--- config.mk ---
export PLATFORM = ihp-sg13g2
export DESIGN_NAME = demux1_2_ctrl1_buf
export DESIGN_NICKNAME = d
export VERILOG_FILES = /design/src/rtl/demux1_2_ctrl1_buf.sv
export SDC_FILE = /design/constraint.sdc
export NUM_CORES = 1
export LEC_CHECK = 0
export BUFFER_PORTS_ARGS = -buffer_cell sg13g2_buf_2
export CAP_MARGIN = 20
export CORE_AREA = 24 24 87 90
export CTS_BUF_LIST = sg13g2_buf_4 sg13g2_buf_8
export DETAILED_ROUTE_END_ITERATION = 8
export DIE_AREA = 0 0 111 114
export GPL_ROUTABILITY_DRIVEN = 0
export HOLD_SLACK_MARGIN = 0.12
export PLACE_DENSITY_LB_ADDON = 0.15
export SYNTH_ARGS = -nofsm -noshare
export SYNTH_HDL_FRONTEND = slang
export SYNTH_HIERARCHICAL = 1
export SYNTH_SLANG_ARGS = --single-unit
--- constraint.sdc ---
create_clock -name clk -period 1.14 [get_ports clk]
set_input_delay 0.114 -clock clk [delete_from_list [all_inputs] [get_ports clk]]
set_output_delay 0.114 -clock clk [all_outputs]
set_load 0.02 [all_outputs]
--- src/rtl/demux1_2_ctrl1_buf.sv ---
// demux1_2_ctrl1_buf -- 1-to-2 demultiplexer with a 2-entry FIFO on each output.
//   ctrl selects which queue takes input0 when in_valid && in_ready.
//   Each queue shows its head word on outputN with validN, and pops on validN && readyN.
//   Optional: define DEMUX_STATS_EN to add 8-bit wrapping pop counters stat0/stat1.
// Ports:
//   clk, rst_n          clock, async active-low reset
//   ctrl, input0        destination select, input word
//   in_valid, in_ready  input handshake (in_ready = selected queue not full)
//   output0/valid0/ready0, output1/valid1/ready1  per-queue output handshakes
//   stat0, stat1        (DEMUX_STATS_EN only) pop counts per queue

// One 2-deep FIFO lane. The head word is a registered entry, so there is no
// combinational path from wdata to rdata.
module demux1_2_queue #(
  parameter int WIDTH = 2
) (
  input  logic             clk,
  input  logic             rst_n,
  input  logic             push,
  input  logic [WIDTH-1:0] wdata,
  input  logic             pop,
  output logic [WIDTH-1:0] rdata,
  output logic             valid,
  output logic             full
);
  logic [1:0][WIDTH-1:0] mem;
  logic                  wr_ptr, rd_ptr;
  logic [1:0]            cnt;
  logic                  do_push, do_pop;

  assign valid   = (cnt != 2'd0);
  assign full    = (cnt == 2'd2);
  // Guard locally too, so a full queue can never be overwritten.
  assign do_push = push & ~full;
  assign do_pop  = pop & valid;
  // Zero when empty keeps outputs deterministic after pops and reset.
  assign rdata   = valid ? mem[rd_ptr] : '0;

  always_ff @(posedge clk or negedge rst_n) begin
    if (!rst_n) begin
      mem    <= '0;
      wr_ptr <= 1'b0;
      rd_ptr <= 1'b0;
      cnt    <= 2'd0;
    end else begin
      if (do_push) begin
        mem[wr_ptr] <= wdata;
        wr_ptr      <= ~wr_ptr;
      end
      if (do_pop) rd_ptr <= ~rd_ptr;
      case ({do_push, do_pop})
        2'b10:   cnt <= cnt + 2'd1;
        2'b01:   cnt <= cnt - 2'd1;
        default: cnt <= cnt;
      endcase
    end
  end
endmodule

module demux1_2_ctrl1_buf #(
  parameter int WIDTH = 2
) (
  input  logic             clk,
  input  logic             rst_n,
  input  logic             ctrl,
  input  logic [WIDTH-1:0] input0,
  input  logic             in_valid,
  output logic             in_ready,
  output logic [WIDTH-1:0] output0,
  output logic             valid0,
  input  logic             ready0,
  output logic [WIDTH-1:0] output1,
  output logic             valid1,
  input  logic             ready1
`ifdef DEMUX_STATS_EN
  ,
  output logic [7:0]       stat0,
  output logic [7:0]       stat1
`endif
);
  localparam int NUM_Q = 2;

  logic [NUM_Q-1:0]            push, pop, valid, full, ready;
  logic [NUM_Q-1:0][WIDTH-1:0] rdata;

  // Only ctrl's select reaches in_ready; in_valid never does.
  assign in_ready = ~full[ctrl];
  assign ready    = {ready1, ready0};

  genvar q;
  generate
    for (q = 0; q < NUM_Q; q++) begin : g_q
      assign push[q] = in_valid & in_ready & (ctrl == q[0]);
      assign pop[q]  = valid[q] & ready[q];

      demux1_2_queue #(.WIDTH(WIDTH)) u_q (
        .clk   (clk),
        .rst_n (rst_n),
        .push  (push[q]),
        .wdata (input0),
        .pop   (pop[q]),
        .rdata (rdata[q]),
        .valid (valid[q]),
        .full  (full[q])
      );
    end
  endgenerate

  assign output0 = rdata[0];
  assign output1 = rdata[1];
  assign valid0  = valid[0];
  assign valid1  = valid[1];

`ifdef DEMUX_STATS_EN
  logic [NUM_Q-1:0][7:0] stat;

  always_ff @(posedge clk or negedge rst_n) begin
    if (!rst_n) stat <= '0;
    else begin
      for (int i = 0; i < NUM_Q; i++)
        if (pop[i]) stat[i] <= stat[i] + 8'd1; // wraps 255 -> 0
    end
  end

  assign stat0 = stat[0];
  assign stat1 = stat[1];
`endif
endmodule

==> reports/metrics.csv, run 1 <==
metric,value,unit
fmax,954,MHz
worst_setup_path_end_kind,register,
synth.avg_cell_area,17.6,µm²
crit_buf_inv,1,
port_buffers,14,
hold_class,input port to register,
grt_usage,0.0288,
wl_metal3,1090,µm
antenna-diode-count,0,
cts_root_buf,buf_4,
grt_max_degree,9,
setup_viol,0,
cp-start-kind,register,
die_w,111,µm
synth_cells,86,
grt_overflow,0,
min_period,1.05,ns
crit_required,1.20,ns
path_common_cell,nor3_2,
hold_buffers,0,
post-cts-setup-buffers,0,
power_density,1260,mW/mm²
fin_tns_setup,0,ns
p_leak,135,nW
drtIter0Drc,26,
critPathMaxStageDelay,0.21,ns
clock_skew,0.00236,ns
clock_latency,0.18,ns
dieArea,0.0127,mm²
cts_inserted_buffers,5,
fin_crit_sh,0.919,
route.vias.total,614,
maxCapViolCount,0,
wl_per_cell,22.4,µm
cts_tree,built,
worstPathArrival,1.11,ns
slowest_stage,dfrbpq_1,
cts_max_path_buffers,2,
final_common_cell,dfrbpq_1,
crit_fanout,5,
final_hold_viol_count,0,
num_rows,16,
synth_fp_nets,94,
clkSlewWorstSetupHoldPaths,0.04,ns
die_y,114,µm
cts_repair_resize_count,0,
drv_fanout,0,
syn2layout_area_growth,15.8,%
seq_area_frac_synth,0.519,
slew_headroom,0.907,
wl,2470,µm
antenna_found_initial,0,
drc_errors,0,
yosysTopAreaCell,dfrbpq_1,
crit_type,register to register,
grt_pass1_wl,3830,µm
synth.cell_area,0.00151,mm²
fin_util,0.460,
grt_pass1_vias,653,
vias_per_cell,5.58,
initial_core_util,0.397,
nNetsFinal,120,
drt_pass1_iterations,4,
synth-seq-cells,16,
num_io_pins,15,
coreArea,0.00380,mm²
dr_wl_metal4,39,µm
worst_slew_pin_slew,0.233,ns
synth.distinct_cells,18,
grt_setup_unrepaired,no,
max-vdd-ir-drop,0.00531,V
place_hpwl,1980,µm
synth_top_area_share,0.519,
mostFrequentLayoutCells,"dfrbpq_1, buf_2, a21oi_1",
clock-sinks,16,
yosysWarnings,5,
drive_gt1_frac,0.282,
outcome,finished clean,
synth.area.top_cells,"dfrbpq_1, mux2_1, a21oi_1, nor3_2, nand2b_1",
cts.htree.levels,2,
path_cells,nor2b_2 > nor3_2 > inv_2 > nor3_2 > mux2_1,
routedLengthmetal2,1340,µm
num_tap_cells,0,
ant_nets,0,
cp_top_family,simple AND/OR/NAND/NOR gates,
drv_slew,0,
==> registers in the layout, indices dropped and copies added (netlist names) <==
register / cells
g_q.u_q/mem: 8
g_q.u_q/rd_ptr: 2
g_q.u_q/cnt: 4
g_q.u_q/wr_ptr: 2
==> cell type report <==
class	instances	area, µm²
fill	237	2050
sequential	16	784
multi-input combinational	62	677
timing repair buffer	19	165
clock buffer	5	72.6
inverter	8	52.6
==> logic make-up after synthesis <==
group / share of synthesized area
AO/OA/AOI/OAI: 0.106
flip-flops: 0.519
buffers and inverters: 0.0336
XOR/XNOR: 0.0192
multiplexers: 0.0960
AND/OR/NAND/NOR: 0.227
==> per-layer routing <==
metal	track usage	part of all wire
Metal5	0	0
Metal4	0	0.016
Metal3	0.0475	0.44
Metal2	0.0706	0.54
==> where the power goes <==
part / switching, mW / total [mW] / internal [mW]
Sequential: 0.142 / 1.27 / 1.13
Clock: 0.126 / 0.287 / 0.160
Combinational: 0.323 / 0.646 / 0.323
==> synth_stat cells (all sizes together) <==
library cell	instances
dfrbpq	16
a21oi	11
inv	8
mux2	8
nand2b	8
nand2	6
nor3	6
o21ai	6
and2	5
nor2	4
nor2b	4
nand3	2
xnor2	2
==> final timing paths <==
kind                                    from  slack (ns)           endpoint  cells after the start
setup reg to reg           g_q[1].u_q/cnt[1]        0.09  g_q[1].u_q/mem[2]                      5
hold reg to reg            g_q[0].u_q/rd_ptr        0.31  g_q[0].u_q/rd_ptr                      1
hold / removal                     input0[0]        0.15  g_q[0].u_q/mem[2]                      2
setup / recovery           g_q[1].u_q/cnt[1]        0.09  g_q[1].u_q/mem[2]                      5
max in group asynchronous              rst_n        0.75  g_q[0].u_q/mem[2]                      2
min in group asynchronous              rst_n        0.35  g_q[1].u_q/mem[1]                      2
==> per-stage QoR <==
stage	area, µm²	hold WS (ns)	total power [mW]	instances	worst slack [ns]
after floorplan	1510	0.211	1.71	86	0.0758
after CTS	1750	0.147	2.23	110	0.0711
after global routing	1750	0.141	2.34	110	0.0235
after global placement	1670	0.306	1.92	105	0.121
after detailed placement	1670	0.306	1.94	105	0.0883
final	1750	0.150	2.20	110	0.0921
Power figures use the tool's default switching activity.
==> inputs of run 2 (changes only) <==
--- a/config.mk
+++ b/config.mk
@@ -12,8 +12,10 @@
 export DETAILED_ROUTE_END_ITERATION = 8
 export DIE_AREA = 0 0 111 114
 export GPL_ROUTABILITY_DRIVEN = 0
+export GPL_TIMING_DRIVEN = 1
 export HOLD_SLACK_MARGIN = 0.12
 export PLACE_DENSITY_LB_ADDON = 0.15
+export RECOVER_POWER = 100
 export SYNTH_ARGS = -nofsm -noshare
 export SYNTH_HDL_FRONTEND = slang
 export SYNTH_HIERARCHICAL = 1
==> run 2 against run 1 <==
Compared with the run above:
- global-route usage stayed put
- worst hold slack worse by 0.00055 ns
- largest power group unchanged
- clock power hardly changed
- non-clock buffer count stayed put
- sequential share of layout area is 0.56 points higher
- fmax is 0.34% higher
- wire length is 0.28% lower
==> reports/metrics.csv, run 2 (synthesis gave the netlist of run 1 again) <==
metric,value,unit
initial_core_util,0.397,
multi_input_area,668,µm²
drv_slew,0,
postPlaceCellArea,0.00167,mm²
regArea,784,µm²
maxCapViolCount,0,
antenna_found_initial,0,
cp-start-kind,register,
worstPathArrival,1.11,ns
final_common_cell,dfrbpq_1,
stdcell_area,0.00173,mm²
fill_cells,240,
cts_max_path_buffers,2,
reg_top3,"g_q.u_q/mem (8), g_q.u_q/cnt (4)",
final_cells,110,
outcome,finished clean,
drc_errors,0,
setup_viol,0,
p_leak,136,nW
grt_pass1_wl,3830,µm
grt_setup_unrepaired,no,
clock_skew,0.00231,ns
wl_metal3,1080,µm
p_total,2.17,mW
num_tap_cells,0,
max-vdd-ir-drop,0.00418,V
fin_util,0.455,
die_w,111,µm
clock-sinks,16,
num_rows,16,
routedLengthmetal2,1360,µm
grt_max_degree,9,
worst_setup_path_end_kind,register,
clkSlewWorstSetupHoldPaths,0.04,ns
wl_per_cell,22.3,µm
largest_register_ffs,8,
crit_required,1.20,ns
hold_ws,0.149,ns
clock_latency,0.18,ns
dr_wl_metal4,16,µm
dieArea,0.0127,mm²
coreArea,0.00380,mm²
drive_gt1_frac,0.200,
path_common_cell,nor3_2,
worst_slew_pin_slew,0.231,ns
vias_per_cell,5.57,
cts_root_buf,buf_4,
final_hold_viol_count,0,
placedCellCount,105,
syn2layout_area_growth,14.4,%
post-place-ws,0.0883,ns
critPathMaxStageDelay,0.21,ns
hold_class,input port to register,
cts_inserted_buffers,5,
antenna-diode-count,0,
wl,2460,µm
drt_pass1_iterations,4,
fmax,958,MHz
num_io_pins,15,
place_hpwl,1980,µm
crit_type,register to register,
fin_tns_setup,0,ns
path_cells,nor2b_2 > nor3_2 > inv_2 > nor3_2 > mux2_1,
slew_headroom,0.908,
drv_fanout,0,
cts_tree,built,
grt_usage,0.0288,
fin_crit_sh,0.916,
die_y,114,µm
top_register,g_q.u_q/mem,
min_period,1.04,ns
nNetsFinal,120,
route.vias.total,613,
grt_pass1_vias,653,
slowest_stage,dfrbpq_1,
mostFrequentLayoutCells,"dfrbpq_1, a21oi_1, buf_1",
drtIter0Drc,28,
grt_overflow,0,
power_density,1260,mW/mm²
crit_fanout,5,
finalWorstSetupSlack,0.0957,ns
cts.htree.levels,2,
hold_buffers,0,
port_buffers,14,
ant_nets,0,
## run 2: cell type report
cell class,count,area share
Sequential cell,16,0.453
Clock buffer,5,0.0420
Multi-Input combinational cell,62,0.386
Timing Repair Buffer,19,0.0881
Inverter,8,0.0304
## run 2: final timing paths
path	start	to	cells after the start	slack, ns
worst min-delay path	input0[0]	g_q[0].u_q/mem[2]	2	0.15
min in group asynchronous	rst_n	g_q[1].u_q/mem[1]	2	0.37
worst max register to register	g_q[1].u_q/cnt[1]	g_q[1].u_q/mem[2]	5	0.1
worst max-delay path	g_q[1].u_q/cnt[1]	g_q[1].u_q/mem[2]	5	0.1
max in group asynchronous	rst_n	g_q[0].u_q/mem[2]	2	0.74
worst min register to register	g_q[0].u_q/rd_ptr	g_q[0].u_q/rd_ptr	1	0.31
## run 2: power breakdown
group / internal, mW / switching [mW]
sequential: 1.13 / 0.141
combinational: 0.295 / 0.318
clock: 0.160 / 0.128
total: 1.58 / 0.587
## run 2: what timing repair did
action                     4_1_cts  5_1_grt
setup buffers                    0        0
hold endpoints to repair         0        0
setup endpoints to repair        0        4
resized for setup                0        2
## run 2: per-layer routing
layer / track usage / share of wire / vias to the layer above
Metal5: 0 / 0 / -
Metal4: 0 / 0.0065 / 0
Metal2: 0.0706 / 0.55 / 257
Metal1: - / - / 350
Metal3: 0.0475 / 0.44 / 6
## run 2: critical path: cells and delay by family (launching register included)
family                 cells  cell delay (ns)
and+or+nand+nor            3             0.45
DFF                        1             0.21
muxes                      1             0.20
buffers and inverters      1             0.08
